[config.mk]
export PLATFORM = ihp-sg13g2
export DESIGN_NAME = regfile_wb_arbiter
export DESIGN_NICKNAME = d
export VERILOG_FILES = /design/src/rtl/regfile_wb_arbiter.sv
export SDC_FILE = /design/constraint.sdc
export NUM_CORES = 1
export LEC_CHECK = 0
export ABC_AREA = 1
export BUFFER_PORTS_ARGS = -buffer_cell sg13g2_buf_4
export CORE_MARGIN = 25
export CORE_UTILIZATION = 51
export CTS_CLUSTER_DIAMETER = 200
export DETAILED_ROUTE_END_ITERATION = 12
export GPL_TIMING_DRIVEN = 0
export HOLD_SLACK_MARGIN = 0.15
export PLACE_DENSITY_LB_ADDON = 0.08
export SLEW_MARGIN = 20
export SYNTH_ARGS = -nofsm -noshare
export SYNTH_HDL_FRONTEND = slang
export SYNTH_SLANG_ARGS = --single-unit
[constraint.sdc]
create_clock -name i_CLK -period 1 [get_ports i_CLK]
set_input_delay 0.25 -clock i_CLK [delete_from_list [all_inputs] [get_ports i_CLK]]
set_output_delay 0.25 -clock i_CLK [all_outputs]
set_load 0.05 [all_outputs]
[src/rtl/regfile_wb_arbiter.sv]
// Writeback arbiter for the register file's single write port, with a one-entry commit stage and a pending-write scoreboard.
// Build option: define WB_ARB_RR_EN for round-robin arbitration instead of fixed L-over-A priority.
module regfile_wb_arbiter #(
  parameter int XLEN = 32,
  parameter int NREG = 32
) (
  input  logic            i_CLK,
  input  logic            i_RST,
  input  logic            i_L_VALID,
  output logic            o_L_READY,
  input  logic [4:0]      i_L_PTR,
  input  logic [XLEN-1:0] i_L_DATA,
  input  logic            i_A_VALID,
  output logic            o_A_READY,
  input  logic [4:0]      i_A_PTR,
  input  logic [XLEN-1:0] i_A_DATA,
  input  logic            i_ISSUE_VALID,
  input  logic [4:0]      i_ISSUE_PTR,
  output logic            o_WE,
  output logic [4:0]      o_RD_PTR,
  output logic [XLEN-1:0] o_RD,
  output logic [NREG-1:0] o_PENDING
);

  // Handshake: a port transfers when VALID && READY in the same cycle; READY is a
  // function of the VALIDs and arbitration state only, and requesters hold PTR/DATA until READY.
  logic w_l_grant;
  logic w_a_grant;

`ifdef WB_ARB_RR_EN
  logic r_rr_a;  // 1: A has priority on the next contended cycle

  always_comb begin
    w_l_grant = 1'b0;
    w_a_grant = 1'b0;
    if (!i_RST) begin
      if (i_L_VALID && i_A_VALID) begin
        w_l_grant = !r_rr_a;
        w_a_grant = r_rr_a;
      end else begin
        w_l_grant = i_L_VALID;
        w_a_grant = i_A_VALID;
      end
    end
  end

  always_ff @(posedge i_CLK) begin
    if (i_RST)          r_rr_a <= 1'b0;
    else if (w_l_grant) r_rr_a <= 1'b1;
    else if (w_a_grant) r_rr_a <= 1'b0;
  end
`else
  assign w_l_grant = i_L_VALID && !i_RST;
  assign w_a_grant = i_A_VALID && !i_L_VALID && !i_RST;
`endif

  assign o_L_READY = w_l_grant;
  assign o_A_READY = w_a_grant;

  logic            r_we;
  logic [4:0]      r_rd_ptr;
  logic [XLEN-1:0] r_rd;
  logic [NREG-1:0] r_pending;
  logic [NREG-1:0] w_set;
  logic [NREG-1:0] w_clr;

  // The regfile never stalls, so the commit stage simply reloads every cycle.
  always_ff @(posedge i_CLK) begin
    if (i_RST) begin
      r_we     <= 1'b0;
      r_rd_ptr <= 5'd0;
      r_rd     <= '0;
    end else if (w_l_grant) begin
      r_we     <= (i_L_PTR != 5'd0);
      r_rd_ptr <= i_L_PTR;
      r_rd     <= i_L_DATA;
    end else if (w_a_grant) begin
      r_we     <= (i_A_PTR != 5'd0);
      r_rd_ptr <= i_A_PTR;
      r_rd     <= i_A_DATA;
    end else begin
      r_we     <= 1'b0;
    end
  end

  // Bit 0 is never set, so it stays at its reset value of 0.
  always_comb begin
    w_set = '0;
    w_clr = '0;
    for (int n = 1; n < NREG; n++) begin
      if (i_ISSUE_VALID && (i_ISSUE_PTR == 5'(n))) w_set[n] = 1'b1;
      if (r_we && (r_rd_ptr == 5'(n)))             w_clr[n] = 1'b1;
    end
  end

  // OR-ing the set after the clear makes a same-cycle set win.
  always_ff @(posedge i_CLK) begin
    if (i_RST) r_pending <= '0;
    else       r_pending <= (r_pending & ~w_clr) | w_set;
  end

  assign o_WE      = r_we;
  assign o_RD_PTR  = r_rd_ptr;
  assign o_RD      = r_rd;
  assign o_PENDING = r_pending;

endmodule

### Word level (Yosys, flattened, before mapping)

Cells that the tools add are included.

| cells by class | value |
|---|---|
| bitwise operators | 3 |
| muxes and demuxes | 68 |
| reductions and logical operators | 70 |
| equality and inequality tests | 62 |

Operators with widths:

| kind | number |
|---|---|
| 5-bit equality test (second input constant) | 32 |
| 5-bit by 4-bit equality test with 1-bit output (second input constant) | 16 |
| 1-bit logical AND | 65 |
| 1-bit 2-to-1 mux | 64 |
| 32-bit 2-to-1 mux | 2 |
| 5-bit by 3-bit equality test with 1-bit output (second input constant) | 8 |
| 32-bit bitwise AND | 1 |
| 32-bit NOT | 1 |
| 32-bit OR | 1 |
| 5-bit by 2-bit equality test with 1-bit output (second input constant) | 4 |
| 5-bit by 1-bit equality test with 1-bit output (second input constant) | 2 |
| 5-bit 2-to-1 mux | 2 |
| 5-bit nonzero test | 2 |
| 1-bit zero test | 2 |
| 2-bit nonzero test | 1 |

| storage, ports and cells | value |
|---|---|
| word-level logic and storage cells | 207 |
| bits in registers | 70 |
| output and inout bits | 72 |
| input bits | 84 |

### Logic depth before layout (Yosys ltp)

Gate-level depths: netlist of the first run.

| logic depth | value |
|---|---|
| depth after elaboration | 6 |
| gate-level depth with buffers | 8 |
| depth with buffers taken out | 7 |

### Worst setup path before layout of the first run

Ideal clock, no wire load.

| timing | value |
|---|---|
| kind | register -> register |
| start point | reg r_rd_ptr[4] (netlist: o_RD_PTR[4]) |
| end point | reg r_pending[20] (netlist: o_PENDING[20]) |
| clock period less this slack | 946 ps |
| buffers on the path | 1 |
| setup slack | 54 ps |
| data required time | 874 ps |
| cell stages (with the launch flop) | 7 |
| library setup time | 126 ps |
| arrival time | 820 ps |
| path through | dfrbpq_1 > nand2_1 > inv_1 > buf_2 > nand3_1 > nand2_1 > a21oi_1 |

| between the ends | value |
|---|---|
| cells in the longest elaborated chain, start to end | 6 |

RTL lines:

| what | line | source |
|---|---|---|
| start: declaration | 61 | `logic [4:0] r_rd_ptr;` |
| start signal: assignment | 75 | `r_rd_ptr <= i_L_PTR;` |
| start signal: assignment | 79 | `r_rd_ptr <= i_A_PTR;` |
| 5-bit equality test | 92 | `if (r_we && (r_rd_ptr == 5'(n))) w_clr[n] = 1'b1;` |
| 1-bit logical AND | 92 |  |
| 1-bit 2-to-1 mux | 92 |  |
| 32-bit NOT | 99 | `else r_pending <= (r_pending & ~w_clr) \| w_set;` |
| 32-bit bitwise AND | 99 |  |
| 32-bit OR | 99 |  |
| end signal: assignment | 99 |  |
| end: declaration | 63 | `logic [NREG-1:0] r_pending;` |

No other way between the ends.
A chain may end at the register's enable or synchronous reset.

### Final worst setup path of the first run

| timing | value |
|---|---|
| start point | in i_RST |
| end point | out o_A_READY |

| between the ends | value |
|---|---|
| cells in the longest elaborated chain, start to end | 2 |

RTL lines:

| what | line | source |
|---|---|---|
| start: declaration | 8 | `input logic i_RST,` |
| 1-bit zero test | 54 | `assign w_a_grant = i_A_VALID && !i_L_VALID && !i_RST;` |
| 1-bit logical AND | 54 |  |
| end: declaration | 14 | `output logic o_A_READY,` |

No other way between the ends.

==> results of run 1 <==
==> critical path, stage by stage <==
cell,delay (ns)
buf_8,0.07
inv_8,0.03
nand2_2,0.05
nor2_2,0.06
buf_2,0.10
buf_8,0.09
buf_16,0.07
==> Yosys cell counts (all sizes together) <==
master	n	area, um2
a21oi	53	481
buf	24	292
dfrbpq	69	3380
inv	16	102
nand2	126	983
nand2b	36	327
nand3	79	717
nand3b	1	12.7
nor2	33	294
nor2b	20	229
o21ai	8	72.6
tiehi	1	7.26
tielo	1	7.26
==> cell usage in the layout, fill, tap and decap left out <==
| cell type | netlist | layout |
|---|---|---|
| buf_4 | 0 | 148 |
| nand2_1 | 107 | 106 |
| nand3_1 | 79 | 79 |
| tiehi | 1 | 69 |
| dfrbpq_1 | 69 | 64 |
| a21oi_1 | 53 | 53 |
| nand2b_1 | 36 | 36 |
| buf_1 | 7 | 36 |
| buf_8 | 6 | 28 |
| inv_1 | 14 | 24 |
| nand2_2 | 19 | 20 |
| nor2_1 | 18 | 18 |
| nor2_2 | 15 | 15 |
| buf_2 | 11 | 15 |
| nor2b_2 | 13 | 13 |
| dlygate4sd3_1 | 0 | 11 |
| o21ai_1 | 8 | 8 |
| nor2b_1 | 7 | 7 |
| dfrbpq_2 | 0 | 5 |
| buf_16 | 0 | 3 |
| inv_2 | 1 | 2 |
| inv_8 | 1 | 1 |
| nand3b_1 | 1 | 1 |
| tielo | 1 | 1 |
==> kinds of logic (layout without fill, tap and decap cells) <==
| group | after synthesis | in the layout | synth area share [%] |
|---|---|---|---|
| DFF | 69 | 69 | 49.0 |
| and+or+nand+nor | 295 | 295 | 37.1 |
| AOI/OAI and AO/OA | 61 | 61 | 8.02 |
| buffers and inverters | 40 | 268 | 5.70 |
| other | 2 | 70 | 0.210 |
==> sequential cells by signal, indices dropped and copies added, names as in the netlist <==
name / cells
o_RD_PTR: 5
o_WE: 1
o_PENDING: 31
o_RD: 32
==> final timing paths <==
path / startpoint / endpoint / cells after the start
max: i_RST / o_A_READY / 7
min: i_A_DATA[1] / o_RD[1] / 5
max reg2reg: o_WE / o_PENDING[11] / 6
min reg2reg: o_PENDING[14] / o_PENDING[14] / 2
==> report_power, final <==
group          switching [W]  internal (W)
registers          0.0000538       0.00388
logic               0.000605      0.000505
clock network       0.000820       0.00124
total                0.00148       0.00562
==> timing repair <==
item | in CTS | in global routing
hold buffers | 7 | 4
endpoints found under the setup margin | 26 | 30
pin swaps | 2 | 3
hold endpoints to repair | 6 | 4
resized for setup | 23 | 12
cloned | 0 | 0
setup buffers | 13 | 4
==> metal layers <==
| metal | share of wire [%] | vias up |
|---|---|---|
| Metal1 | - | 2106 |
| Metal4 | 7.7 | 2 |
| Metal2 | 51 | 1854 |
| Metal5 | 0.0049 | - |
| Metal3 | 41 | 176 |
==> through the flow <==
stage                     instances  setup TNS (ns)
after CTS                       760               0
after global routing            763         -0.0258
after global placement          689           -1.82
after detailed placement        712          -14.82
final                           763               0
after floorplan                 535               0
==> cell type report <==
cell class,instances,area [um2]
inverter,16,103
sequential,69,3390
multi-input combinational,356,3120
fill,530,2420
buffer,22,259
clock inverter,11,59.9
timing repair buffer,202,2870
clock buffer,17,392
tie,70,508
==> results.toml, run 1 <==
[clocking]
cts_made_buffers = 17
clock_path_buffers = 2
htreeDepth = 4
cts_tree = "built"
clk_latency_ns = 0.33
cts.sinks = 69
clockRootBuffer = "buf_4"
clkSlewWorstSetupHoldPaths_ns = 0.03

[yosys]
syn_avg_cell_area_um2 = 14.8
yosysSeqAreaShare_pct = 49.0
syn_inst = 467
synth-seq-cells = 69
synth_warnings = 1
syn_area_mm2 = 0.00690
synth.distinct_cells = 20

[critical_path]
crit_required_ns = 0.75
arrival_ns = 0.72
crit_fanout = 4
reg2reg_slack_ns = 0.06
endpoint_kind = "primary output"
critPathKind = "in2out"
cp-start-kind = "input pin"

[status]
status = "complete, but fails checks"
violations = "max-fanout violations"

[placement]
place_area_mm2 = 0.00980
dpl.hpwl_um = 15900
post-place-ws_ns = -0.457
gp_congestion = 0.553
port_buffers = 154

[grt]
busiest_layer = "Metal2"
use_metal3_pct = 14.4
overflow = 0
grt_max_degree = 17
grt_pass1_wl_um = 30500
grt_use_metal2_pct = 25.3
antenna_found_initial = 0
grt_pass1_vias = 4094
use_metal4_pct = 1.42
grt_usage_pct = 9.93

[sta]
worst_slew_pin_slew_ns = 0.328
finalHoldViolations = 0
fin_crit_sh_pct = 97.3
fin_hold_ws_ns = 0.164
fin_skew_ns = 0.00470
drv_fanout = 1
fmax_mhz = 1030
fin_ws_ns = 0.0266
final_max_slew_viol_count = 0
setup_viol = 0
min_period_ns = 0.973
max_slew_margin_pct = 86.9
rsz0062_at_grt = "true"

[power]
powerDensity_mw_per_mm2 = 663
leakagePower_nw = 248
ir_drop_uv = 16200
total_power_w = 0.00710

[finish]
design_area_mm2 = 0.0107
drive_gt1_share_pct = 32.8
n_antenna_cell = 0
area_growth_pct = 55.0
final_util_pct = 81.6
nets = 838

[floorplanning]
row_count = 30
dieArea_mm2 = 0.0277
core_mm2 = 0.0131
dieWidth_um = 166
taps = 0
io_pins = 156
die-height_um = 166
initial_utilization_pct = 52.6

[hold_path]
hold_class = "in2reg"

[detailed_routing]
drc = 0
avgRoutedWirePerCell_um = 26.5
ant_nets = 0
post_drt_via_cell_ratio = 5.42
metal2_length_um = 10300
route.metal4.wl_um = 1560
drt-initial-drc-count = 340
first_pass_iters = 4
routed_wl_um = 20200
via_count = 4138
routed-wl-metal3_um = 8380

[run]
maxCapViolations = 0
No activity file was read; power rests on OpenSTA's default activity.
==> run 2, diff against run 1 <==
--- a/config.mk
+++ b/config.mk
@@ -8,12 +8,13 @@
 export ABC_AREA = 1
 export BUFFER_PORTS_ARGS = -buffer_cell sg13g2_buf_4
 export CORE_MARGIN = 25
-export CORE_UTILIZATION = 51
+export CORE_UTILIZATION = 55
 export CTS_CLUSTER_DIAMETER = 200
 export DETAILED_ROUTE_END_ITERATION = 12
 export GPL_TIMING_DRIVEN = 0
 export HOLD_SLACK_MARGIN = 0.15
 export PLACE_DENSITY_LB_ADDON = 0.08
+export SETUP_SLACK_MARGIN = 0.1
 export SLEW_MARGIN = 20
 export SYNTH_ARGS = -nofsm -noshare
 export SYNTH_HDL_FRONTEND = slang
==> constraint.sdc (replaced) <==
create_clock -name i_CLK -period 1.2 [get_ports i_CLK]
set_input_delay 0.3 -clock i_CLK [delete_from_list [all_inputs] [get_ports i_CLK]]
set_output_delay 0.3 -clock i_CLK [all_outputs]
set_load 0.05 [all_outputs]
==> results.toml, run 2 (synthesis results as in run 1) <==
[floorplanning]
core_mm2 = 0.0122
taps = 0
io_pins = 156
initial_utilization_pct = 56.6
die-height_um = 162
row_count = 29
dieWidth_um = 162
dieArea_mm2 = 0.0263

[finish]
drive_gt1_share_pct = 33.6
n_antenna_cell = 0
largest_register_ffs = 32
area_growth_pct = 53.8
layout_common_cells = "150 x buf_4, 104 x nand2_1, 79 x nand3_1, 69 x tiehi, 68 x dfrbpq_1"
fin_cells = 760
final_common_cell = "buf_4"
final_util_pct = 87.0
nets = 835

[sta]
fmax_mhz = 872
setup_viol = 0
worst_slew_pin_slew_ns = 0.397
rsz0062_at_grt = "true"
tns_ns = 0
fin_crit_sh_pct = 95.5
min_period_ns = 1.15
fin_skew_ns = 0.0112
finalHoldViolations = 0
fin_ws_ns = 0.0538
final_max_slew_viol_count = 0
max_slew_margin_pct = 84.2
drv_fanout = 1

[placement]
port_buffers = 154
dpl.hpwl_um = 16400
placedCellCount = 713
post-place-ws_ns = -0.345
gp_congestion = 0.588

[critical_path]
arrival_ns = 1.35
reg2reg_slack_ns = 0.18
crit_fanout = 4
crit_required_ns = 1.41
critPathKind = "in2reg"
endpoint_kind = "flip-flop"
cp-start-kind = "input pin"

[clocking]
clockRootBuffer = "buf_4"
postCtsHoldBufs = 0
clock_path_buffers = 2
htreeDepth = 4
cts.sinks = 69
clk_latency_ns = 0.33
cts_made_buffers = 17
clkSlewWorstSetupHoldPaths_ns = 0.03
cts_tree = "built"

[detailed_routing]
drt-initial-drc-count = 380
post_drt_via_cell_ratio = 5.64
avgRoutedWirePerCell_um = 28.4
routed_wl_um = 21600
first_pass_iters = 5
ant_nets = 0
drc = 0
via_count = 4284

[grt]
grt_use_metal2_pct = 30.3
grt_max_degree = 17
busiest_layer = "Metal2"
grt_pass1_vias = 4076
use_metal4_pct = 0.346
grt_usage_pct = 10.8
use_metal3_pct = 14.3
antenna_found_initial = 0
overflow = 0
grt_pass1_wl_um = 30700

[status]
violations = "max-fanout violations"
status = "complete, but fails checks"

[power]
powerDensity_mw_per_mm2 = 557
total_power_w = 0.00592
leakagePower_nw = 206
ir_drop_uv = 12300

[run]
maxCapViolations = 0

[hold_path]
hold_class = "in2reg"
## run 2: path summary, 6_finish.rpt
check,end,cells past startpoint,start
worst max-delay path,o_RD[11],17,i_RST
worst min-delay path,o_PENDING[1],3,i_RST
worst max register to register,o_PENDING[20],4,o_RD_PTR[1]
worst min register to register,o_PENDING[4],2,o_PENDING[4]
## run 2: metrics by stage
step                      instance area [um2]  hold slack [ns]
final                                   10600            0.184
after CTS                               10400            0.166
after global placement                   9630            0.292
after global routing                    10600            0.154
after floorplan                          7400            0.410
after detailed placement                 9810            0.298
## run 2: per-layer routing
metal,up-vias,wire (um)
Metal3,245,8190
Metal1,2085,-
Metal2,1945,11700
Metal5,-,41
Metal4,9,1620
## run 2: worst max-delay path: stages
cell and delay, ns:
buf_16 0.06, inv_8 0.02, nand2_2 0.06, nor2_2 0.07, buf_1 0.07, buf_1 0.07
buf_1 0.06, buf_2 0.08, buf_2 0.08, buf_2 0.08, buf_1 0.08, buf_1 0.07
buf_2 0.08, nand2_2 0.05, nand2_2 0.04, nor2b_2 0.04, nor2_2 0.05
## run 2: report_power, final
part           switching, W  internal, W
Sequential        0.0000460      0.00323
Combinational      0.000522     0.000407
Clock              0.000681      0.00103
## run 2: cell type report
class | count | area [um2]
sequential | 69 | 3380
multi-input combinational | 356 | 3130
timing repair buffer | 197 | 2720
fill | 404 | 1590
tie | 70 | 508
clock buffer | 17 | 392
buffer | 24 | 314
inverter | 16 | 107
clock inverter | 11 | 59.9
## run 2: timing repair
action,4_1_cts,5_1_grt
setup endpoints to repair,12,19
setup buffers,13,6
pin swaps,2,3
hold endpoints to repair,0,0
gates resized for setup,14,20
cloned,0,0
==> run 3, diff against run 2 <==
==> constraint.sdc (replaced) <==
create_clock -name i_CLK -period 1.2 [get_ports i_CLK]
set_input_delay 0.24 -clock i_CLK [delete_from_list [all_inputs] [get_ports i_CLK]]
set_output_delay 0.24 -clock i_CLK [all_outputs]
set_load 0.05 [all_outputs]
==> results.toml, run 3 (synthesis results as in run 1) <==
[placement]
post-place-ws_ns = -0.231
gp_congestion = 0.588
dpl.hpwl_um = 16400
port_buffers = 154

[grt]
grt_max_degree = 17
grt_pass1_wl_um = 31200
antenna_found_initial = 0
overflow = 0
grt_usage_pct = 10.9
grt_pass1_vias = 4118

[finish]
final_util_pct = 86.6
drive_gt1_share_pct = 32.1
nets = 834
fill_cells = 420
n_antenna_cell = 0
final_common_cell = "buf_4"
area_growth_pct = 53.1
layout_common_cells = "155 x buf_4, 107 x nand2_1, 79 x nand3_1, 69 x dfrbpq_1, 69 x tiehi"
multi_input_area_mm2 = 0.00312
largest_register_ffs = 32
seqCellArea_mm2 = 0.00338

[floorplanning]
row_count = 29
taps = 0
dieArea_mm2 = 0.0263
die-height_um = 162
core_mm2 = 0.0122
initial_utilization_pct = 56.6
dieWidth_um = 162
io_pins = 156

[critical_path]
path_delay_family = "buffers and inverters"
critPathKind = "in2out"
worstReg2RegEnd = "o_PENDING[20]"
max_stage_delay_ns = 0.12
reg2reg_slack_ns = 0.20
crit_buf_inv = 5
crit_required_ns = 0.96
cp-start-kind = "input pin"
crit_slowest_cell = "buf_4"
worst_r2r_startpoint = "o_RD_PTR[1]"
crit_cells = 7
worstPathCellList = "buf_4 > inv_8 > nand2_2 > nor2_2 > buf_8 > buf_8 > buf_4"
endpoint_kind = "primary output"
worstRegToRegCells = 4
crit_fanout = 8
arrival_ns = 0.84

[sta]
max_slew_margin_pct = 83.4
worst_slew_pin_slew_ns = 0.416
min_period_ns = 1.08
drv_fanout = 1
rsz0062_at_grt = "true"
fmax_mhz = 930
fin_skew_ns = 0.00513
final_max_slew_viol_count = 0
fin_hold_ws_ns = 0.162
fin_ws_ns = 0.125
setup_viol = 0
finalHoldViolations = 0
fin_crit_sh_pct = 89.6

[clocking]
cts_made_buffers = 17
cts.sinks = 69
cts_tree = "built"
clkSlewWorstSetupHoldPaths_ns = 0.03
clockRootBuffer = "buf_4"
htreeDepth = 4
clk_latency_ns = 0.33
clock_path_buffers = 2

[power]
leakagePower_nw = 204
p_int_w = 0.00467
ir_drop_uv = 12100
power_frac_comb_pct = 15.7
power_switching_w = 0.00124
p_clk_share_pct = 28.9
powerDensity_mw_per_mm2 = 559
power_frac_seq_pct = 55.4
p_sw_share_pct = 21.1
total_power_w = 0.00591

[detailed_routing]
first_pass_iters = 5
via_count = 4285
drt-initial-drc-count = 425
post_drt_via_cell_ratio = 5.65
avgRoutedWirePerCell_um = 28.3
ant_nets = 0
drc = 0
routed_wl_um = 21500

[status]
violations = "max-fanout violations"
status = "complete, but fails checks"

[run]
maxCapViolations = 0

[hold_path]
min_to = "o_RD[7]"
hold_depth = 5
hold_class = "in2reg"
min_from = "i_A_DATA[7]"
run 3: changes by cell type in the layout (fill, tap and decap cells not counted), moves of 3 or more:
| cell | delta |
|---|---|
| buf_1 | -10 |
| buf_16 | -4 |
| buf_2 | -5 |
| buf_4 | +5 |
| dlygate4sd3_1 | +14 |
| nand2_1 | +3 |
| nand2_2 | -3 |
run 3: how the worst max path moves through the flow:
stage	from	endpoint	slack [ns]
6_report	i_RST	o_A_READY	0.12
5_1_grt	o_RD_PTR[4]	o_PENDING[20]	0.08
4_1_cts	i_L_VALID	o_L_READY	0.1
3_5_place_dp	i_RST	o_RD[3]	-0.23
3_3_place_gp	i_RST	o_A_READY	0.05
2_1_floorplan	o_RD_PTR[4]	o_PENDING[20]	0.25
run 3: layout make-up:
type                            count  share of cell area (%)
Timing Repair Buffer              196                    25.7
Multi-Input combinational cell    356                    29.5
Clock inverter                     11                   0.566
Clock buffer                       17                    3.71
Inverter                           16                   0.978
Sequential cell                    69                    32.0
Tie cell                           70                    4.81
Buffer                             24                    2.76
run 3: what timing repair did:
item,CTS,global route
setup endpoints to repair,3,16
pin swaps,1,1
endpoints found under the hold margin,8,3
resized for setup,9,4
setup buffers,1,3
hold buffers,10,4
run 3: stage by stage:
step,cells,instance area [um2],setup TNS (ns)
after floorplan,535,7400,0
after global placement,689,9630,0
after detailed placement,713,9810,-4.28
after CTS,752,10500,0
after global routing,759,10600,0
final,759,10600,0
run 3: power by group through the flow:
| stage | clock network [W] | registers, W | logic (W) |
|---|---|---|---|
| after floorplan | 0 | 0.00345 | 0.000308 |
| final | 0.00171 | 0.00327 | 0.000927 |
| after global placement | 0 | 0.00330 | 0.000812 |
| after detailed placement | 0 | 0.00330 | 0.000857 |
| after CTS | 0.00172 | 0.00327 | 0.000893 |
| after global routing | 0.00182 | 0.00328 | 0.000988 |
run 3: tightest hold or removal path, delay by kind of cell:
family                 cells  cell delay [ns]
AND/OR/NAND/NOR            4             0.16
buffers and inverters      1             0.06
run 3: layer usage:
layer   share of wire [%]  track usage, %  vias up  wire [um]
Metal2                 55            30.9     1953      11900
Metal4                6.6           0.346        5       1420
Metal3                 38            14.5      238       8170
Metal5               0.11               0        -         24
Metal1                  -               -     2089          -
